==> src/rtl/can_mac_pkg.sv <==
// Shared CAN MAC types: confirm status, frame record and queue FSM encoding.
// Used by the transmit queue and its frame FIFO.
package can_mac_pkg;

  localparam int CAN_ID_W    = 11;
  localparam int CAN_MAX_DLC = 8;
  localparam int CAN_DATA_W  = 64;

  typedef enum logic {
    Success = 1'b0,
    Fail    = 1'b1
  } ma_status_t;

  typedef struct packed {
    logic [CAN_ID_W-1:0]   id;
    logic [3:0]            dlc;
    logic [CAN_DATA_W-1:0] data;
  } can_frame_t;

  typedef enum logic [1:0] {
    ST_IDLE,
    ST_REQ,
    ST_WAIT_CFM
  } txq_state_e;

  // Classic CAN codes 9..15 still mean eight data bytes.
  function automatic logic [3:0] clamp_dlc(input logic [3:0] dlc);
    return (dlc > 4'(CAN_MAX_DLC)) ? 4'(CAN_MAX_DLC) : dlc;
  endfunction

endpackage

==> src/rtl/can_frame_fifo.sv <==
// Synchronous FIFO of CAN frames with a flush that can optionally
// preserve the head entry (the frame currently on the bus).
module can_frame_fifo
  import can_mac_pkg::*;
#(
  parameter int DEPTH = 8
) (
  input  logic                     clk,
  input  logic                     rst_n,
  input  logic                     push_i,
  input  can_frame_t               wr_frame_i,
  input  logic                     pop_i,
  input  logic                     flush_i,
  input  logic                     keep_head_i,
  output can_frame_t               head_o,
  output logic [$clog2(DEPTH):0]   count_o
);

  localparam int AW = $clog2(DEPTH);
  localparam int CW = AW + 1;

  can_frame_t      mem_q [DEPTH];
  logic [AW-1:0]   wr_ptr_q, wr_ptr_d;
  logic [AW-1:0]   rd_ptr_q, rd_ptr_d;
  logic [CW-1:0]   count_q, count_d;

  always_comb begin
    wr_ptr_d = wr_ptr_q;
    rd_ptr_d = rd_ptr_q;
    count_d  = count_q;
    if (flush_i) begin
      // A head completing in the same cycle as a keep-head flush leaves nothing behind.
      if (keep_head_i && !pop_i && count_q != '0) begin
        wr_ptr_d = rd_ptr_q + 1'b1;
        count_d  = CW'(1);
      end else begin
        rd_ptr_d = pop_i ? rd_ptr_q + 1'b1 : rd_ptr_q;
        wr_ptr_d = rd_ptr_d;
        count_d  = '0;
      end
    end else begin
      if (push_i) wr_ptr_d = wr_ptr_q + 1'b1;
      if (pop_i)  rd_ptr_d = rd_ptr_q + 1'b1;
      case ({push_i, pop_i})
        2'b10:   count_d = count_q + 1'b1;
        2'b01:   count_d = count_q - 1'b1;
        default: count_d = count_q;
      endcase
    end
  end

  always_ff @(posedge clk or negedge rst_n) begin
    if (!rst_n) begin
      wr_ptr_q <= '0;
      rd_ptr_q <= '0;
      count_q  <= '0;
    end else begin
      wr_ptr_q <= wr_ptr_d;
      rd_ptr_q <= rd_ptr_d;
      count_q  <= count_d;
    end
  end

  always_ff @(posedge clk) begin
    if (push_i && !flush_i) mem_q[wr_ptr_q] <= wr_frame_i;
  end

  assign head_o  = mem_q[rd_ptr_q];
  assign count_o = count_q;

endmodule

==> src/rtl/can_tx_msg_queue.sv <==
// CAN transmit queue: buffers host frames, issues them to the MAC one at a
// time, retries failed attempts and reports per-frame outcome pulses.
module can_tx_msg_queue
  import can_mac_pkg::*;
#(
  parameter int DEPTH     = 8,
  parameter int MAX_RETRY = 3,
  parameter int DATA_W    = 64
) (
  input  logic                   clk,
  input  logic                   rst_n,
  input  logic                   host_valid,
  output logic                   host_ready,
  input  logic [10:0]            host_id,
  input  logic [3:0]             host_dlc,
  input  logic [DATA_W-1:0]      host_data,
  input  logic                   flush,
  output logic                   ma_req_valid,
  input  logic                   ma_req_ready,
  output logic [10:0]            ma_req_identifier,
  output logic [3:0]             ma_req_dlc,
  output logic [DATA_W-1:0]      ma_req_data_payload,
  input  logic                   ma_cfm_valid,
  output logic                   ma_cfm_ready,
  input  logic [10:0]            ma_cfm_identifier,
  input  ma_status_t             ma_cfm_status,
  output logic                   tx_ok,
  output logic                   tx_drop,
  output logic                   id_mismatch,
  output logic [$clog2(DEPTH):0] count
);

  localparam int CW = $clog2(DEPTH) + 1;
  localparam int RW = (MAX_RETRY > 0) ? $clog2(MAX_RETRY + 1) : 1;

  txq_state_e     state_q, state_d;
  logic [RW-1:0]  retry_q, retry_d;
  logic           tx_ok_q, tx_ok_d;
  logic           tx_drop_q, tx_drop_d;
  logic           mismatch_q, mismatch_d;

  can_frame_t     wr_frame, head;
  logic [CW-1:0]  fifo_count;
  logic           push, pop, req_hs, cfm_hs, keep_head;

  assign host_ready = (fifo_count != CW'(DEPTH));
  assign push       = host_valid && host_ready && !flush;

  assign wr_frame.id   = host_id;
  assign wr_frame.dlc  = clamp_dlc(host_dlc);
  assign wr_frame.data = host_data;

  assign req_hs    = (state_q == ST_REQ) && ma_req_ready;
  assign cfm_hs    = (state_q == ST_WAIT_CFM) && ma_cfm_valid;
  // Once the MAC has taken the request, the head is on the bus and must survive a flush.
  assign keep_head = (state_q == ST_WAIT_CFM) || req_hs;

  can_frame_fifo #(.DEPTH(DEPTH)) u_fifo (
    .clk         (clk),
    .rst_n       (rst_n),
    .push_i      (push),
    .wr_frame_i  (wr_frame),
    .pop_i       (pop),
    .flush_i     (flush),
    .keep_head_i (keep_head),
    .head_o      (head),
    .count_o     (fifo_count)
  );

  always_comb begin
    state_d    = state_q;
    retry_d    = retry_q;
    pop        = 1'b0;
    tx_ok_d    = 1'b0;
    tx_drop_d  = 1'b0;
    mismatch_d = mismatch_q;
    case (state_q)
      ST_IDLE: begin
        if (!flush && fifo_count != '0) state_d = ST_REQ;
      end
      ST_REQ: begin
        if (req_hs) begin
          state_d = ST_WAIT_CFM;
        end else if (flush) begin
          state_d = ST_IDLE;
          retry_d = '0;
        end
      end
      ST_WAIT_CFM: begin
        if (cfm_hs) begin
          if (ma_cfm_status == Success) begin
            pop     = 1'b1;
            tx_ok_d = 1'b1;
            retry_d = '0;
            state_d = ST_IDLE;
          end else if (retry_q < RW'(MAX_RETRY)) begin
            retry_d = retry_q + 1'b1;
            state_d = ST_REQ;
          end else begin
            pop       = 1'b1;
            tx_drop_d = 1'b1;
            retry_d   = '0;
            state_d   = ST_IDLE;
          end
        end
      end
      default: state_d = ST_IDLE;
    endcase
    if (flush) mismatch_d = 1'b0;
    if (cfm_hs && ma_cfm_identifier != head.id) mismatch_d = 1'b1;
  end

  always_ff @(posedge clk or negedge rst_n) begin
    if (!rst_n) begin
      state_q    <= ST_IDLE;
      retry_q    <= '0;
      tx_ok_q    <= 1'b0;
      tx_drop_q  <= 1'b0;
      mismatch_q <= 1'b0;
    end else begin
      state_q    <= state_d;
      retry_q    <= retry_d;
      tx_ok_q    <= tx_ok_d;
      tx_drop_q  <= tx_drop_d;
      mismatch_q <= mismatch_d;
    end
  end

  // Request fields are forced to zero while idle so an empty FIFO never leaks stale data.
  assign ma_req_valid        = (state_q == ST_REQ);
  assign ma_req_identifier   = ma_req_valid ? head.id   : '0;
  assign ma_req_dlc          = ma_req_valid ? head.dlc  : '0;
  assign ma_req_data_payload = ma_req_valid ? head.data : '0;
  assign ma_cfm_ready        = (state_q == ST_WAIT_CFM);
  assign tx_ok               = tx_ok_q;
  assign tx_drop             = tx_drop_q;
  assign id_mismatch         = mismatch_q;
  assign count               = fifo_count;

endmodule

==> config.mk <==
export PLATFORM = asap7
export DESIGN_NAME = can_tx_msg_queue
export DESIGN_NICKNAME = d
export VERILOG_FILES = /design/src/rtl/can_mac_pkg.sv /design/src/rtl/can_frame_fifo.sv /design/src/rtl/can_tx_msg_queue.sv
export SDC_FILE = /design/constraint.sdc
export NUM_CORES = 1
export LEC_CHECK = 0
export ABC_AREA = 1
export BUFFER_PORTS_ARGS = -buffer_cell BUFx2_ASAP7_75t_R
export CORE_AREA = 0.5 0.5 19.4 38.3
export CORNER = TC
export DETAILED_ROUTE_END_ITERATION = 8
export DIE_AREA = 0 0 19.9 38.8
export GPL_TIMING_DRIVEN = 0
export PLACE_DENSITY = 0.84
export SYNTH_ARGS = -nofsm -noshare
export SYNTH_HDL_FRONTEND = slang
export SYNTH_SLANG_ARGS = --single-unit
export TNS_END_PERCENT = 1
==> constraint.sdc <==
# times in ps, capacitances in fF
create_clock -name clk -period 770 [get_ports clk]
set_input_delay 77 -clock clk [delete_from_list [all_inputs] [get_ports clk]]
set_output_delay 77 -clock clk [all_outputs]
set_load 2 [all_outputs]
==> asap7_excerpts/config.mk <==
# Some lines of asap7/config.mk
# The design's config.mk overrides what is set with ?=.
export DONT_USE_CELLS          = *x1p*_ASAP7* *xp*_ASAP7*
export DONT_USE_CELLS          += SDF* ICG*
export IO_PLACER_H             ?= M4
export IO_PLACER_V             ?= M5
export MIN_ROUTING_LAYER       ?= M2
export MIN_CLK_ROUTING_LAYER   ?= M4
export MAX_ROUTING_LAYER       ?= M7
==> asap7_excerpts/tech.lef <==
# Some lines of asap7/lef/asap7_tech_1x_201209.lef
LAYER M1
  TYPE ROUTING ;
  DIRECTION VERTICAL ;
  PITCH 0.036 ;
  WIDTH 0.018 ;
END M1
LAYER M2
  TYPE ROUTING ;
  DIRECTION HORIZONTAL ;
  WIDTH 0.018 ;
  PITCH 0.045 0.036 ;
END M2
LAYER M3
  TYPE ROUTING ;
  DIRECTION VERTICAL ;
  PITCH 0.036 ;
  WIDTH 0.018 ;
END M3
LAYER M4
  TYPE ROUTING ;
  DIRECTION HORIZONTAL ;
  PITCH 0.048 ;
  WIDTH 0.024 ;
END M4
LAYER M5
  TYPE ROUTING ;
  DIRECTION VERTICAL ;
  PITCH 0.048 ;
  WIDTH 0.024 ;
END M5
LAYER M6
  TYPE ROUTING ;
  DIRECTION HORIZONTAL ;
  PITCH 0.064 ;
  WIDTH 0.032 ;
END M6
LAYER M7
  TYPE ROUTING ;
  DIRECTION VERTICAL ;
  PITCH 0.064 ;
  WIDTH 0.032 ;
  TYPE ROUTING ;
  DIRECTION VERTICAL ;
END M7
# Some lines of asap7/lef/asap7sc7p5t_28_R_1x_220121a.lef
SITE asap7sc7p5t
  CLASS CORE ;
  SIZE 0.054 BY 0.270 ;
END asap7sc7p5t
==> asap7_excerpts/setRC.tcl <==
# Some lines of asap7/setRC.tcl
# kohm/um and fF/um, for estimates until the routed wires are extracted.
set_layer_rc -layer M2 -resistance 4.62311E-02 -capacitance 1.84542E-01
set_layer_rc -layer M3 -resistance 3.63251E-02 -capacitance 1.53955E-01
set_layer_rc -layer M4 -resistance 2.03083E-02 -capacitance 1.89434E-01
set_layer_rc -layer M5 -resistance 1.93005E-02 -capacitance 1.71593E-01
set_layer_rc -layer M6 -resistance 1.18619E-02 -capacitance 1.76146E-01
set_layer_rc -layer M7 -resistance 1.25311E-02 -capacitance 1.47030E-01
set_wire_rc -signal -resistance 3.23151E-02 -capacitance 1.73323E-01
set_wire_rc -clock -resistance 5.13971E-02 -capacitance 1.44549E-01
==> asap7_excerpts/cells.lib <==
/* Parts of the Liberty data used for synthesis and timing (excerpt, values as in the source). It
   holds, for a selection of cell families, the type with the most total area after synthesis (run
   1). It also covers part of the worst setup path after synthesis (run 1). Delay tables are given
   for some arcs of that path, cut to the rows and columns near its slews and loads. Where several
   tables fit an arc's edges, the slowest sets its delay; tables that set no delay on this path are
   left out. All files have the units and conditions of the first. Other cells, attributes and
   tables are omitted. */
/* asap7/lib/NLDM/asap7sc7p5t_AO_RVT_TT_nldm_211120.lib.gz */
library (asap7sc7p5t_AO_RVT_TT_nldm_211120) {
  delay_model : table_lookup;
  capacitive_load_unit (1,ff);
  leakage_power_unit : "1pW";
  time_unit : "1ps";
  voltage_unit : "1V";
  input_threshold_pct_fall : 50;
  input_threshold_pct_rise : 50;
  nom_temperature : 25;
  nom_voltage : 0.7;
  output_threshold_pct_fall : 50;
  output_threshold_pct_rise : 50;
  slew_lower_threshold_pct_fall : 10;
  slew_lower_threshold_pct_rise : 10;
  slew_upper_threshold_pct_fall : 90;
  slew_upper_threshold_pct_rise : 90;
  operating_conditions (PVT_0P7V_25C) {
    process : 1;
    temperature : 25;
    voltage : 0.7;
  }
  cell (AO21x1_ASAP7_75t_R) {
    area : 0.08748;
    leakage_power () {
      value : 121.333;
    }
    pin (Y) {
      direction : output;
      function : "(A1 * A2) + (B)";
      max_capacitance : 46.08;
    }
    pin (A1) {
      direction : input;
      capacitance : 0.556025;
    }
    pin (A2) {
      direction : input;
      capacitance : 0.57002;
    }
    pin (B) {
      direction : input;
      capacitance : 0.570737;
    }
  }
}
/* asap7/lib/NLDM/asap7sc7p5t_INVBUF_RVT_TT_nldm_220122.lib.gz */
library (asap7sc7p5t_INVBUF_RVT_TT_nldm_211120) {
  lu_table_template (delay_template_7x7_x1) {
    variable_1 : input_net_transition;
    variable_2 : total_output_net_capacitance;
  }
  cell (BUFx3_ASAP7_75t_R) {
    area : 0.08748;
    pin (Y) {
      direction : output;
      function : "A";
      max_capacitance : 92.16;
      timing () {
        related_pin : "A";
        timing_sense : positive_unate;
        timing_type : combinational;
        cell_fall (delay_template_7x7_x1) {
          index_1 ("20, 40, 80");
          index_2 ("5.76, 11.52");
          values ( \
            "27.9728, 34.4761", \
            "34.4179, 41.1153", \
            "43.3931, 50.3196" \
          );
        }
      }
    }
    pin (A) {
      direction : input;
      capacitance : 0.62959;
    }
  }
  cell (INVx2_ASAP7_75t_R) {
    area : 0.05832;
    pin (Y) {
      direction : output;
      function : "!A";
      max_capacitance : 92.16;
      timing () {
        related_pin : "A";
        timing_sense : negative_unate;
        timing_type : combinational;
        cell_rise (delay_template_7x7_x1) {
          index_1 ("10, 20, 40");
          index_2 ("1.44, 2.88, 5.76, 11.52");
          values ( \
            "8.27935, 11.1874, 16.9408, 28.3718", \
            "11.0707, 14.8192, 20.7805, 32.1129", \
            "14.8689, 20.0835, 27.8112, 39.6002" \
          );
        }
      }
    }
    pin (A) {
      direction : input;
      capacitance : 1.19281;
    }
  }
}
/* asap7/lib/NLDM/asap7sc7p5t_OA_RVT_TT_nldm_211120.lib.gz */
library (asap7sc7p5t_OA_RVT_TT_nldm_211120) {
  lu_table_template (delay_template_7x7_x1) {
    variable_1 : input_net_transition;
    variable_2 : total_output_net_capacitance;
  }
  cell (OA211x2_ASAP7_75t_R) {
    area : 0.11664;
    pin (Y) {
      direction : output;
      function : "(A1 * B * C) + (A2 * B * C)";
      max_capacitance : 92.16;
      timing () {
        related_pin : "C";
        timing_sense : positive_unate;
        timing_type : combinational;
        when : "(A1 * A2 * B)";
        cell_fall (delay_template_7x7_x1) {
          index_1 ("5, 10");
          index_2 ("1.44, 2.88");
          values ( \
            "37.0058, 41.0607", \
            "38.6479, 42.7264" \
          );
        }
      }
    }
    pin (A1) {
      direction : input;
      capacitance : 0.488092;
    }
    pin (A2) {
      direction : input;
      capacitance : 0.516908;
    }
    pin (B) {
      direction : input;
      capacitance : 0.393812;
    }
    pin (C) {
      direction : input;
      capacitance : 0.404454;
    }
  }
}
/* asap7/lib/NLDM/asap7sc7p5t_SEQ_RVT_TT_nldm_220123.lib */
library (asap7sc7p5t_SEQ_RVT_TT_nldm_220123) {
  lu_table_template (delay_template_7x7) {
    variable_1 : input_net_transition;
    variable_2 : total_output_net_capacitance;
  }
  cell (DFFASRHQNx1_ASAP7_75t_R) {
    area : 0.37908;
    pin (QN) {
      direction : output;
      function : "IQN";
      max_capacitance : 46.08;
      timing () {
        related_pin : "CLK";
        timing_sense : non_unate;
        timing_type : rising_edge;
        cell_fall (delay_template_7x7) {
          index_1 ("5, 10");
          index_2 ("0.72, 1.44");
          values ( \
            "52.3163, 58.133", \
            "54.0278, 59.8579" \
          );
        }
      }
    }
    pin (CLK) {
      direction : input;
      capacitance : 0.462899;
    }
    pin (D) {
      direction : input;
      capacitance : 0.561679;
    }
    pin (RESETN) {
      direction : input;
      capacitance : 0.73979;
    }
    pin (SETN) {
      direction : input;
      capacitance : 1.07945;
    }
    ff (IQN,IQNN) {
      clear : "!SETN";
      clocked_on : "CLK";
      next_state : "!D";
      preset : "!RESETN";
    }
  }
  cell (DFFHQNx1_ASAP7_75t_R) {
    area : 0.2916;
    leakage_power () {
      value : 229.737;
    }
    pin (QN) {
      direction : output;
      function : "IQN";
      max_capacitance : 46.08;
    }
    pin (CLK) {
      direction : input;
      capacitance : 0.474736;
    }
    pin (D) {
      direction : input;
      capacitance : 0.558822;
    }
    ff (IQN,IQNN) {
      clocked_on : "CLK";
      next_state : "!D";
    }
  }
}
/* asap7/lib/NLDM/asap7sc7p5t_SIMPLE_RVT_TT_nldm_211120.lib.gz */
library (asap7sc7p5t_SIMPLE_RVT_TT_nldm_211120) {
  lu_table_template (delay_template_7x7_x1) {
    variable_1 : input_net_transition;
    variable_2 : total_output_net_capacitance;
  }
  cell (NOR2x1_ASAP7_75t_R) {
    area : 0.08748;
    leakage_power () {
      value : 82.0628;
    }
    pin (Y) {
      direction : output;
      function : "(!A * !B)";
      max_capacitance : 46.08;
    }
    pin (A) {
      direction : input;
      capacitance : 1.00136;
    }
    pin (B) {
      direction : input;
      capacitance : 1.01718;
    }
  }
  cell (OR3x1_ASAP7_75t_R) {
    area : 0.08748;
    pin (Y) {
      direction : output;
      function : "(A) + (B) + (C)";
      max_capacitance : 46.08;
      timing () {
        related_pin : "A";
        timing_sense : positive_unate;
        timing_type : combinational;
        cell_fall (delay_template_7x7_x1) {
          index_1 ("10, 20");
          index_2 ("0.72, 1.44");
          values ( \
            "26.7856, 30.3813", \
            "29.6559, 33.2429" \
          );
        }
      }
    }
    pin (A) {
      direction : input;
      capacitance : 0.591509;
    }
    pin (B) {
      direction : input;
      capacitance : 0.553062;
    }
    pin (C) {
      direction : input;
      capacitance : 0.553348;
    }
  }
}
# Use of the excerpt's cells after synthesis (run 1)
# synth_cell_usage
lib_cell,n,area_um2
DFFHQNx1,632,184.291
NOR2x1,818,71.559
AO21x1,622,54.413
OA211x2,64,7.465
DFFASRHQNx1,17,6.444
OR3x1,69,6.036
BUFx3,50,4.374
INVx2,3,0.175
other types (32),1064,114.540
total,3339,449.297

# Worst setup path after synthesis (run 1), arc by arc
# OpenSTA, ideal clock, no wires.
# synth_path_start
path_type,flip-flop to output port
launch_clock_arrival_ps,0.0
# synth_path_arcs
lib_cell,arc,edge_in_out,input_transition_ps,load_cap_fF,arc_delay_ps
DFFASRHQNx1,CLK to QN,rise to fall,0.0,0.63,49.9
BUFx3,A to Y,fall to fall,20.4,6.91,29.4
INVx2,A to Y,fall to rise,20.1,5.68,20.6
BUFx4f,A to Y,rise to rise,28.1,9.78,31.1
BUFx3,A to Y,rise to rise,25.7,5.89,28.7
BUFx3,A to Y,rise to rise,21.6,6.12,27.9
BUFx3,A to Y,rise to rise,22.2,10.99,34.6
AOI21x1,A1 to Y,rise to fall,36.1,0.59,14.5
OR3x1,A to Y,fall to fall,15.6,0.40,26.8
OA211x2,C to Y,fall to fall,9.8,2.00,40.2
# synth_capture
arrival_time_ps,303.7
required_time_ps,693.0
path_slack_ps,389.3

==> qor_table.md, run 1 <==
| Parameter | Reported |
| --- | --- |
| Leading cell type in the layout, fill and taps excluded | NOR2x1_ASAP7_75t_R |
| Die W | 19.90 um |
| DRC viols | 0 |
| Static leakage | 410.6 nW |
| Main combinational cell family by area after synthesis | compound AO/OA/AOI/OAI gates |
| Part of the power in combinational logic | 48.2% |
| Clk_skew | 13.91 ps |
| Area Growth Syn to Fin | 8.658% |
| Initial core utilization | 63.52% |
| Number of I/O pins | 186 |
| Post-layout total power | 5.939 mW |
| Time the worst path needs with I/O delays and setup | 592.9 ps |
| Seq pwr share | 40.1% |
| Gr ovfl total | 0 |
| Yosys synthesis warning count | 1 |
| XOR/XNOR Fraction of Synth Area | 0.2499% |
| Net switching component of the power | 2.215 mW |
| Max frequency | 1687 MHz |
| Max-capacitance violation count | 0 |
| Number of buffers inserted to repair setup after CTS | 0 |
| Commonest cells after routing, fill and taps aside | 818 x NOR2x1_ASAP7_75t_R, 632 x DFFHQNx1_ASAP7_75t_R, 622 x AO21x1_ASAP7_75t_R, 368 x BUFx2_ASAP7_75t_R, 265 x AO21x2_ASAP7_75t_R |
| Area of the core region | 707.3 um2 |
| Worst reg-to-reg path cell count | 10 |
| Net count of the finished layout | 3,715 |
| Area of the die | 772.1 um2 |
| Count of buffers from port buffering | 184 |
| Clock tree from TritonCTS | built |
| Kind of path behind the tightest hold check | in2reg |
| Largest voltage drop on the vdd net | 5119 uV |
| Share of post-route cells with drive strength above 1 | 26.73% |
| DRT iter0 DRCs | 741 |
| Mapped Avg Cell Area | 0.1346 um2 |
| Inserted Diodes | 0 |
| Wire length of the first global-routing pass | 17,480 um |
| # rows | 139 |
| ANT nets after route | 0 |
| Fillcell total | 3,505 |
| Unrepaired setup endpoints after global routing | no |
| Gpl congestion | 0.6183 |
| Post-cts hold buffer count | 31 |
| Most used flip-flop cell after synthesis | DFFHQNx1_ASAP7_75t_R |
| Unique masters post-synth | 40 |
| Synthesized-area fraction occupied by ao, oa, aoi and oai cells | 29.23% |
| Bufs on Longest Clock Path | 3 |
| Final critical-path share of the clock period | 76.99% |
| Clk Tree Root Cell | BUFx8_ASAP7_75t_R |
| Clock power frac | 11.7% |
| Power Dens Cells | 12,170 nW/um2 |
| Critical Path Max Stage Delay | 58 ps |
| Average vias per placed instance | 8.291 |
| Average routed wire per standard cell | 3.092 um |
| Post-synthesis async set-or-reset flop share | 2.619% |
| End point of the most critical hold path | u_fifo.mem_q[3][58]$_DFFE_PP_ |
| HPWL after detailed placement | 9020 um |
| Placed cell areas | 471.5 um2 |
| Startpoint of the worst-slack reg-to-reg timing path | u_fifo.rd_ptr_q[2]$_DFFE_PN0P_ |
| Total setup violations reported at the end of the flow | 0 |
| Seq cells post-synth | 649 |
| Finished Core Util | 69.02% |
| Post-synthesis share of cell area spent on and, or, nand and nor gates | 19.87% |
| Num CTS Buffers | 30 |
| Run status | finished clean |
| Die extent in y | 38.80 um |
| Critical path's slowest cell | BUFx2_ASAP7_75t_R |
| Total negative slack | 0 ps |
| Htree depth | 1 |
| Area taken by flip-flops and latches | 190.7 um2 |
| Cell depth of the worst min-delay path | 2 |
| GRT Resource Usage Total | 18.48% |
| Most repeated library cell on the critical path | BUFx2_ASAP7_75t_R |
| Total clock sinks | 649 |
| Crit path kind | reg2out |
| Leading post-synthesis cells by cell area | DFFHQNx1_ASAP7_75t_R 41%, NOR2x1_ASAP7_75t_R 16%, AO21x1_ASAP7_75t_R 12%, AO21x2_ASAP7_75t_R 6.0%, OAI21x1_ASAP7_75t_R 3.8% |
| Summed instance area of the synthesized netlist | 449.3 um2 |
| Top-area cell type share of the netlist area | 41.02% |
| Largest driver fanout on the critical path | 10 |
| Pin slew with the least headroom to its limit | 132.0 ps |
| Final max-slew violation count | 0 |
| Arr. time, crit path | 516 ps |
| Critical path required time | 693 ps |
| Largest net degree at the start of global routing | 30 |
| Area of the multi-input gates | 222.0 um2 |
| Total wire length | 12,120 um |
| Post-synth top area cell | DFFHQNx1_ASAP7_75t_R |
| Share of total power consumed by net switching | 37.29% |
| Synthesized-area fraction occupied by adder cells | 0.04543% |
| Sequential-to-total area share from yosys stat | 42.45% |
| Number of gates resized after cts | 0 |
| Sort of element at the end of the critical path | primary output |
| CTS clock-pin slew for the worst setup and hold paths | 24 ps |
| Pint | 3.724 mW |
| Crit path launch type | flip-flop |
| DP Worst Slack | 297.0 ps |
| Worst-path cell chain | BUFx3, NOR2x1, BUFx3, INVx1, BUFx2, BUFx2, OAI21x1, OA211x2, BUFx2 |
| Number of global-route vias before repair | 30,090 |
| Total number of vias | 32,480 |
| Initial DRT Pass Iterations | 4 |
| Final setup margin | 177.1 ps |
| Max-Slew Margin vs Limit | 58.75% |
| Total non-filler cell area in the finished layout | 488.2 um2 |
| Register-to-register setup slack | 372 ps |
| Worst-skew pair later-pin latency | 108 ps |
| Final hold violations | 0 |
| Reg-to-Reg End | id_mismatch$_DFFE_PN0P_ |
| Critical hold path startpoint | host_data[58] |
| Cells after synthesis | 3,339 |
-- final cells by class --
cell class | instances | area share [%]
clock buffer | 47 | 2.509
multi-input combinational | 2305 | 45.46
inverter | 113 | 1.027
timing repair buffer | 230 | 3.434
clock inverter | 8 | 0.2210
tap | 278 | 1.660
buffer | 271 | 6.463
sequential | 649 | 39.07
tie | 17 | 0.1523
-- kinds of logic (layout without fill, tap and decap cells) --
kind of cell	count (synthesis)	in the layout
compound gates	1294	1294
xor+xnor	7	7
fa+ha+maj	1	1
buf+inv	384	669
flops	649	649
other cells	1	17
simple gates	1003	1003
-- state kept, by name, summed over array words and instances (netlist names) --
name and count:
id_mismatch 1, retry_q 2, state_q 2, tx_drop 1, tx_ok 1, u_fifo.count_o 4
u_fifo.mem_q 632, u_fifo.rd_ptr_q 3, u_fifo.wr_ptr_q 3
-- layer usage --
| layer | wire length (um) | part of all wire (%) | up-vias | track usage (%) |
|---|---|---|---|---|
| M2 | 3467 | 29 | 17920 | 35.55 |
| M1 | - | - | 11730 | - |
| M3 | 6928 | 57 | 2506 | 44.95 |
| M4 | 1226 | 10 | 321 | 2.774 |
| M5 | 492 | 4.1 | 0 | 5.023 |
| M6 | 0 | 0 | 0 | 0 |
| M7 | 0 | 0 | - | 0 |
-- worst max-delay path, delay by kind of cell, from the launching register on --
kind                   cells  cell delay [ps]
DFF                        1               56
buffers and inverters      6              258
AOI/OAI and AO/OA          2               56
and+or+nand+nor            1               21
-- power groups by stage --
stage	Clock, mW	Combinational (mW)	Sequential (mW)
3_3_place_gp	0	2.77	2.40
5_1_grt	0.710	2.95	2.41
4_1_cts	0.684	2.83	2.38
3_5_place_dp	0	2.81	2.42
6_report	0.692	2.86	2.38
2_1_floorplan	0	2.35	2.37
-- cell usage after synthesis (2+ instances only) --
cell                     count
NOR2x1_ASAP7_75t_R         818
DFFHQNx1_ASAP7_75t_R       632
AO21x1_ASAP7_75t_R         622
AO21x2_ASAP7_75t_R         265
OAI21x1_ASAP7_75t_R        147
BUFx2_ASAP7_75t_R          132
INVx1_ASAP7_75t_R          109
AOI21x1_ASAP7_75t_R         89
NAND2x1_ASAP7_75t_R         69
OR3x1_ASAP7_75t_R           69
OA21x2_ASAP7_75t_R          65
OA211x2_ASAP7_75t_R         64
BUFx3_ASAP7_75t_R           50
BUFx12f_ASAP7_75t_R         42
AOI221x1_ASAP7_75t_R        37
BUFx6f_ASAP7_75t_R          36
AND3x1_ASAP7_75t_R          19
DFFASRHQNx1_ASAP7_75t_R     17
NAND3x1_ASAP7_75t_R         14
BUFx4f_ASAP7_75t_R          10
XOR2x2_ASAP7_75t_R           5
AND2x2_ASAP7_75t_R           3
INVx2_ASAP7_75t_R            3
NAND2x2_ASAP7_75t_R          3
NOR2x2_ASAP7_75t_R           3
XNOR2x2_ASAP7_75t_R          2
-- per-stage QoR --
step | hold WS [ps] | std cells
final | 3.944 | 3918
after global routing | 0.009409 | 3918
after CTS | 0.2335 | 3903
after detailed placement | 69.65 | 3817
after global placement | 69.53 | 3817
after floorplan | 55.84 | 3355
-- worst max-delay path by stage --
| stage | startpoint | end | slack (ps) | cells after the start |
|---|---|---|---|---|
| after floorplan | u_fifo.rd_ptr_q[0]$_DFFE_PN0P_ | ma_req_data_payload[12] | 389 | 9 |
| after global placement | u_fifo.rd_ptr_q[0]$_DFFE_PN0P_ | ma_req_data_payload[57] | 301 | 10 |
| after detailed placement | u_fifo.rd_ptr_q[0]$_DFFE_PN0P_ | ma_req_data_payload[32] | 297 | 10 |
| after CTS | u_fifo.rd_ptr_q[0]$_DFFE_PN0P_ | ma_req_data_payload[32] | 183 | 10 |
| after global routing | u_fifo.rd_ptr_q[0]$_DFFE_PN0P_ | ma_req_data_payload[32] | 165 | 10 |
| final | u_fifo.rd_ptr_q[0]$_DFFE_PN0P_ | ma_req_data_payload[17] | 177 | 9 |
Power figures use the tool's default switching activity.
==> inputs of run 2 (changes only) <==
--- a/config.mk
+++ b/config.mk
@@ -7,12 +7,12 @@
 export LEC_CHECK = 0
 export ABC_AREA = 1
 export BUFFER_PORTS_ARGS = -buffer_cell BUFx2_ASAP7_75t_R
-export CORE_AREA = 0.5 0.5 19.4 38.3
+export CORE_AREA = 0.5 0.5 20.7 40.9
 export CORNER = TC
 export DETAILED_ROUTE_END_ITERATION = 8
-export DIE_AREA = 0 0 19.9 38.8
+export DIE_AREA = 0 0 21.2 41.4
 export GPL_TIMING_DRIVEN = 0
-export PLACE_DENSITY = 0.84
+export PLACE_DENSITY = 0.78
 export SYNTH_ARGS = -nofsm -noshare
 export SYNTH_HDL_FRONTEND = slang
 export SYNTH_SLANG_ARGS = --single-unit
==> constraint.sdc (replaced) <==
# times in ps, capacitances in fF
create_clock -name clk -period 540 [get_ports clk]
set_input_delay 54 -clock clk [delete_from_list [all_inputs] [get_ports clk]]
set_output_delay 54 -clock clk [all_outputs]
set_load 2 [all_outputs]
==> qor_table.md, run 2 (synthesis gave the netlist of run 1 again) <==
| Parameter | Reported |
| --- | --- |
| GRT Resource Usage Total | 16.25% |
| Inserted Diodes | 0 |
| Die extent in y | 41.40 um |
| Gr ovfl total | 0 |
| Fillcell total | 4,188 |
| Worst hold slack | 8.590 ps |
| Critical path required time | 486 ps |
| Clock tree from TritonCTS | built |
| Number of I/O pins | 186 |
| Total number of vias | 32,690 |
| Total wire length | 12,150 um |
| Number of global-route vias before repair | 29,540 |
| Crit path kind | reg2out |
| Net count of the finished layout | 3,859 |
| Largest net degree at the start of global routing | 30 |
| Gpl congestion | 0.5979 |
| Critical hold path startpoint | ma_cfm_status |
| Worst-skew pair later-pin latency | 108 ps |
| Largest driver fanout on the critical path | 19 |
| Initial DRT Pass Iterations | 4 |
| Max-capacitance violation count | 0 |
| DRC viols | 0 |
| Die W | 21.20 um |
| Run status | finished clean |
| ANT nets after route | 0 |
| Arr. time, crit path | 476 ps |
| Num CTS Buffers | 30 |
| Total non-filler cell area in the finished layout | 501.3 um2 |
| Share of post-route cells with drive strength above 1 | 29.58% |
| Worst reg-to-reg path cell count | 11 |
| Clk Tree Root Cell | BUFx8_ASAP7_75t_R |
| Register-to-register setup slack | 142 ps |
| Final cell count without fillers | 4,081 |
| Total placed cells including tap cells | 3,837 |
| Area Growth Syn to Fin | 11.57% |
| Static leakage | 424.3 nW |
| Kind of path behind the tightest hold check | in2reg |
| Commonest cells after routing, fill and taps aside | 817 x NOR2x1_ASAP7_75t_R, 632 x DFFHQNx1_ASAP7_75t_R, 622 x AO21x1_ASAP7_75t_R, 490 x BUFx2_ASAP7_75t_R, 265 x AO21x2_ASAP7_75t_R |
| Cell depth of the worst min-delay path | 5 |
| Startpoint of the worst-slack reg-to-reg timing path | u_fifo.rd_ptr_q[2]$_DFFE_PN0P_ |
| Power Dens Cells | 17,000 nW/um2 |
| End point of the most critical hold path | tx_ok$_DFF_PN0_ |
| Area of the die | 877.7 um2 |
| Bufs on Longest Clock Path | 3 |
| Area of the core region | 810.3 um2 |
| Total clock sinks | 649 |
| Wire length of the first global-routing pass | 17,470 um |
| Time the worst path needs with I/O delays and setup | 530.0 ps |
| HPWL after detailed placement | 8718 um |
| CTS clock-pin slew for the worst setup and hold paths | 20 ps |
| Placed cell areas | 472.1 um2 |
| Count of buffers from port buffering | 184 |
| Pin slew with the least headroom to its limit | 124.3 ps |
| # rows | 149 |
| Max frequency | 1887 MHz |
| Initial core utilization | 55.45% |
| Finished Core Util | 61.86% |
| Reg-to-Reg End | id_mismatch$_DFFE_PN0P_ |
| DRT iter0 DRCs | 572 |
| Final critical-path share of the clock period | 98.14% |
| Sort of element at the end of the critical path | primary output |
| Average routed wire per standard cell | 2.978 um |
| Largest reg by FF count | u_fifo.mem_q |
| Crit path launch type | flip-flop |
| Total setup violations reported at the end of the flow | 0 |
| Max-Slew Margin vs Limit | 61.15% |
| Final max-slew violation count | 0 |
| Final hold violations | 0 |
| Average vias per placed instance | 8.011 |
| Largest voltage drop on the vdd net | 6868 uV |
| Clk_skew | 13.76 ps |
| Largest register FFs | 632 |
| Htree depth | 1 |
| Leading cell type in the layout, fill and taps excluded | NOR2x1_ASAP7_75t_R |
run 2: changes by cell type in the layout (fill, tap and decap cells not counted), sizes merged:
cell | previous run | this run
BUF | 548 | 689
INV | 120 | 121
CKINVDC | 1 | 2
run 2: worst max-delay path by stage:
| stage | start | to | cells past startpoint |
|---|---|---|---|
| after floorplan | u_fifo.rd_ptr_q[0]$_DFFE_PN0P_ | ma_req_data_payload[12] | 9 |
| after global placement | u_fifo.rd_ptr_q[0]$_DFFE_PN0P_ | ma_req_data_payload[35] | 10 |
| after detailed placement | u_fifo.rd_ptr_q[0]$_DFFE_PN0P_ | ma_req_data_payload[35] | 10 |
| after CTS | u_fifo.rd_ptr_q[0]$_DFFE_PN0P_ | ma_req_data_payload[57] | 10 |
| after global routing | u_fifo.rd_ptr_q[0]$_DFFE_PN0P_ | ma_req_data_payload[35] | 10 |
| final | u_fifo.rd_ptr_q[0]$_DFFE_PN0P_ | ma_req_data_payload[17] | 9 |
run 2: through the flow:
stage / setup slack [ps] / setup TNS (ps) / power [mW]
after floorplan: 182.4 / 0 / 6.736
after global placement: 90.50 / 0 / 7.396
after detailed placement: 89.56 / 0 / 7.431
after CTS: 0.09354 / 0 / 8.467
after global routing: -1.570 / -2.587 / 8.730
final: 10.04 / 0 / 8.521
run 2: what timing repair did:
item | CTS | global route
resized for setup | 14 | 13
hold endpoints to repair | 626 | 1
hold buffers | 187 | 1
pin swaps | 0 | 1
setup endpoints to repair | 67 | 54
setup buffers | 0 | 4
run 2: critical path, stage by stage (launching register included):
cell	delay [ps]
DFFASRHQNx1_ASAP7_75t_R	57
BUFx3_ASAP7_75t_R	31
INVx2_ASAP7_75t_R	24
BUFx5_ASAP7_75t_R	47
BUFx4f_ASAP7_75t_R	39
BUFx4f_ASAP7_75t_R	37
AOI21x1_ASAP7_75t_R	17
OR3x1_ASAP7_75t_R	33
OA211x2_ASAP7_75t_R	42
BUFx2_ASAP7_75t_R	24
run 2: layout make-up:
class,instances,area [um2],share of cell area [%]
multi-input cells,2305,222.0,44.29
clock inverters,10,1.385,0.2763
plain buffers,269,31.84,6.352
well taps,298,8.690,1.734
repair buffers,376,27.47,5.480
tie cells,17,0.7436,0.1483
inverters,113,5.045,1.006
flip-flops and latches,649,190.7,38.05
clock buffers,44,13.36,2.664
run 2: power by group:
part / switching, mW / leakage, nW / total [mW] / internal [mW]
clock: 0.513 / 22.3 / 1.05 / 0.541
sequential: 0.586 / 148 / 3.38 / 2.80
combinational: 2.03 / 254 / 4.08 / 2.05
run 2: per-layer routing:
metal	GRT usage [%]	wire length, um	vias up
M3	39.71	6910	2163
M1	-	-	12020
M2	32.64	3825	18320
M4	2.254	1121	188
M5	2.902	295	0
M7	0	0	-
M6	0	0	0
==> inputs of run 3 (changes only) <==
--- a/config.mk
+++ b/config.mk
@@ -7,13 +7,15 @@
 export LEC_CHECK = 0
 export ABC_AREA = 1
 export BUFFER_PORTS_ARGS = -buffer_cell BUFx2_ASAP7_75t_R
-export CORE_AREA = 0.5 0.5 20.7 40.9
+export CORE_AREA = 0.5 0.5 20.3 40.2
 export CORNER = TC
 export DETAILED_ROUTE_END_ITERATION = 8
-export DIE_AREA = 0 0 21.2 41.4
+export DIE_AREA = 0 0 20.8 40.7
 export GPL_TIMING_DRIVEN = 0
-export PLACE_DENSITY = 0.78
+export PLACE_DENSITY = 0.82
 export SYNTH_ARGS = -nofsm -noshare
 export SYNTH_HDL_FRONTEND = slang
+export SYNTH_HIERARCHICAL = 1
+export SYNTH_MINIMUM_KEEP_SIZE = 0
 export SYNTH_SLANG_ARGS = --single-unit
 export TNS_END_PERCENT = 1
==> constraint.sdc (replaced) <==
# times in ps, capacitances in fF
create_clock -name clk -period 525 [get_ports clk]
set_input_delay 52.5 -clock clk [delete_from_list [all_inputs] [get_ports clk]]
set_output_delay 52.5 -clock clk [all_outputs]
set_load 2 [all_outputs]
==> qor_table.md, run 3 <==
| Parameter | Reported |
| --- | --- |
| Time the worst path needs with I/O delays and setup | 510.7 ps |
| Gr ovfl total | 0 |
| Num CTS Buffers | 30 |
| Run status | finished clean |
| GRT Resource Usage Total | 15.96% |
| Synthesized-area fraction occupied by ao, oa, aoi and oai cells | 30.85% |
| Number of I/O pins | 186 |
| Area of the core region | 777.0 um2 |
| Max-Slew Margin vs Limit | 70.27% |
| ANT nets after route | 0 |
| Final critical-path share of the clock period | 97.28% |
| Sequential-to-total area share from yosys stat | 39.80% |
| Count of buffers from port buffering | 110 |
| Post-synthesis async set-or-reset flop share | 2.619% |
| Clock power frac | 12.8% |
| Total number of vias | 32,100 |
| Average vias per placed instance | 7.620 |
| Initial core utilization | 61.68% |
| Total clock sinks | 649 |
| Clk_skew | 12.23 ps |
| Clk Tree Root Cell | BUFx8_ASAP7_75t_R |
| Seq pwr share | 44.5% |
| Seq cells post-synth | 649 |
| Unique masters post-synth | 38 |
| Net switching component of the power | 2.970 mW |
| Library cell with the highest instance count after synthesis | OAI21x1_ASAP7_75t_R |
| Main combinational cell family by area after synthesis | compound AO/OA/AOI/OAI gates |
| Final hold violations | 0 |
| CTS clock-pin slew for the worst setup and hold paths | 23 ps |
| Bufs on Longest Clock Path | 3 |
| Worst-skew pair later-pin latency | 106 ps |
| Htree depth | 1 |
| Power Dens Cells | 14,710 nW/um2 |
| Largest driver fanout on the critical path | 10 |
| Static leakage | 460.7 nW |
| Part of the power in combinational logic | 42.7% |
| Pint | 4.708 mW |
| Arr. time, crit path | 458 ps |
| Cells after synthesis | 3,565 |
| Kind of path behind the tightest hold check | in2reg |
| Share of total power consumed by net switching | 38.68% |
| Mapped Avg Cell Area | 0.1344 um2 |
| Max-capacitance violation count | 0 |
| Total wire length | 11,300 um |
| Wire length on M2 | 3804 um |
| Average routed wire per standard cell | 2.681 um |
| Largest voltage drop on the vdd net | 5354 uV |
| Crit path launch type | flip-flop |
| HPWL after detailed placement | 8194 um |
| Total setup violations reported at the end of the flow | 0 |
| Gpl congestion | 0.5863 |
| # rows | 146 |
| Worst hold slack | 2.258 ps |
| Inserted Diodes | 0 |
| Largest net degree at the start of global routing | 28 |
| Leading post-synthesis cells by cell area | DFFHQNx1_ASAP7_75t_R 38%, OAI21x1_ASAP7_75t_R 19%, NAND2x1_ASAP7_75t_R 13%, AOI221x1_ASAP7_75t_R 4.9%, INVx1_ASAP7_75t_R 4.6% |
| Leading cell type in the layout, fill and taps excluded | OAI21x1_ASAP7_75t_R |
| Commonest cells after routing, fill and taps aside | 798 x OAI21x1_ASAP7_75t_R, 711 x NAND2x1_ASAP7_75t_R, 632 x DFFHQNx1_ASAP7_75t_R, 501 x INVx1_ASAP7_75t_R, 477 x BUFx2_ASAP7_75t_R |
| Top-area cell type share of the netlist area | 38.45% |
| Synthesized-area fraction occupied by adder cells | 0.04259% |
| Clock tree from TritonCTS | built |
| Max frequency | 1958 MHz |
| Die extent in y | 40.70 um |
| Final max-slew violation count | 0 |
| Wire length of the first global-routing pass | 16,850 um |
| Area of the die | 846.6 um2 |
| Post-synth top area cell | DFFHQNx1_ASAP7_75t_R |
| Unrepaired setup endpoints after global routing | no |
| Sort of element at the end of the critical path | primary output |
| Pin slew with the least headroom to its limit | 95.13 ps |
| Yosys synthesis warning count | 33 |
| Largest reg by FF count | u_fifo/mem_q |
| Post-synthesis share of cell area spent on and, or, nand and nor gates | 15.66% |
| Largest register FFs | 632 |
| DR WL M4 | 1086 um |
| Detailed-routed wire length on M3 | 6206 um |
| Critical path required time | 473 ps |
| Most used flip-flop cell after synthesis | DFFHQNx1_ASAP7_75t_R |
| Share of post-route cells with drive strength above 1 | 19.66% |
| Most frequent cells after synthesis | 798 x OAI21x1_ASAP7_75t_R, 711 x NAND2x1_ASAP7_75t_R, 632 x DFFHQNx1_ASAP7_75t_R, 501 x INVx1_ASAP7_75t_R, 187 x BUFx2_ASAP7_75t_R |
| Total negative slack | 0 ps |
| Initial DRT Pass Iterations | 4 |
| Number of buffers inserted to repair setup after CTS | 0 |
| DRT iter0 DRCs | 516 |
| Net count of the finished layout | 3,997 |
| DRC viols | 0 |
| XOR/XNOR Fraction of Synth Area | 0.5689% |
| Number of global-route vias before repair | 30,060 |
| Summed instance area of the synthesized netlist | 479.3 um2 |
| Die W | 20.80 um |
| Area Growth Syn to Fin | 8.950% |
| Crit path kind | reg2out |
[run 3: worst paths after layout]
path                                                     start                              to  slack (ps)  depth (start not counted)
worst min-delay path                                host_id[7]   u_fifo/mem_q[5][75]$_DFFE_PP_           2                          4
worst max register to register  u_fifo/rd_ptr_q[0]$_DFFE_PN0P_         id_mismatch$_DFFE_PN0P_         103                         11
max in group asynchronous                                rst_n  u_fifo/wr_ptr_q[2]$_DFFE_PN0P_         471                          5
worst min register to register   u_fifo/mem_q[1][46]$_DFFE_PP_   u_fifo/mem_q[1][46]$_DFFE_PP_          50                          1
worst max-delay path            u_fifo/rd_ptr_q[1]$_DFFE_PN0P_            ma_req_identifier[5]          14                          8
min in group asynchronous                                rst_n         id_mismatch$_DFFE_PN0P_          19                          5
[run 3: metal layers]
layer | track usage [%] | share of wire [%] | up-vias
M1 | - | - | 12180
M2 | 35.02 | 34 | 17890
M3 | 37.11 | 55 | 1874
M4 | 2.188 | 9.6 | 154
M5 | 2.149 | 1.7 | 2
M6 | 0 | 0 | 2
M7 | 0 | 0.0089 | -
[run 3: per-stage QoR]
stage	instance area [um2]	worst slack (ps)	util, %	total power, mW	cells
detailed placement	496.4	104.5	63.90	6.709	3982
CTS	521.9	7.152	67.17	7.657	4210
floorplan	479.9	157.9	-	6.067	3580
global route	522.2	4.216	67.20	7.897	4213
global placement	496.4	109.4	63.90	6.644	3982
finish	522.2	14.27	67.20	7.678	4213
[run 3: area by class of cell]
class / instances / area [um2]
Fill cell: 3982 / 254.8
Multi-Input combinational cell: 2060 / 225.8
Sequential cell: 649 / 190.7
Buffer: 348 / 40.31
Inverter: 506 / 22.31
Timing Repair Buffer: 287 / 20.92
Clock buffer: 50 / 12.16
Tap cell: 292 / 8.515
Tie cell: 17 / 0.7436
Clock inverter: 4 / 0.6269
[run 3: logic make-up after synthesis]
group | count (synthesis)
adder cells (fa/ha/maj) | 1
flip-flops | 649
AO/OA/AOI/OAI | 1193
AND/OR/NAND/NOR | 849
XOR/XNOR | 17
buffers and inverters | 854
other | 2
[run 3: power by group through the flow]
stage | Sequential (mW) | Clock [mW] | Combinational, mW
finish | 3.42 | 0.981 | 3.28
floorplan | 3.42 | 0 | 2.64
CTS | 3.42 | 0.981 | 3.25
global route | 3.46 | 1.02 | 3.42
detailed placement | 3.49 | 0 | 3.22
global placement | 3.46 | 0 | 3.18
[run 3: repair_timing]
action                                 CTS  global route
resized for setup                        0             1
endpoints found under the hold margin  628             6
hold buffers                           174             3
setup endpoints to repair                0             1
[run 3: critical path, cell delays in order, from the launching register on]
cell and delay [ps]:
DFFASRHQNx1_ASAP7_75t_R 56, BUFx2_ASAP7_75t_R 34, NOR2x1_ASAP7_75t_R 26, BUFx2_ASAP7_75t_R 56, BUFx2_ASAP7_75t_R 60, AOI221x1_ASAP7_75t_R 36, AOI22x1_ASAP7_75t_R 29, AND3x1_ASAP7_75t_R 27
BUFx2_ASAP7_75t_R 21
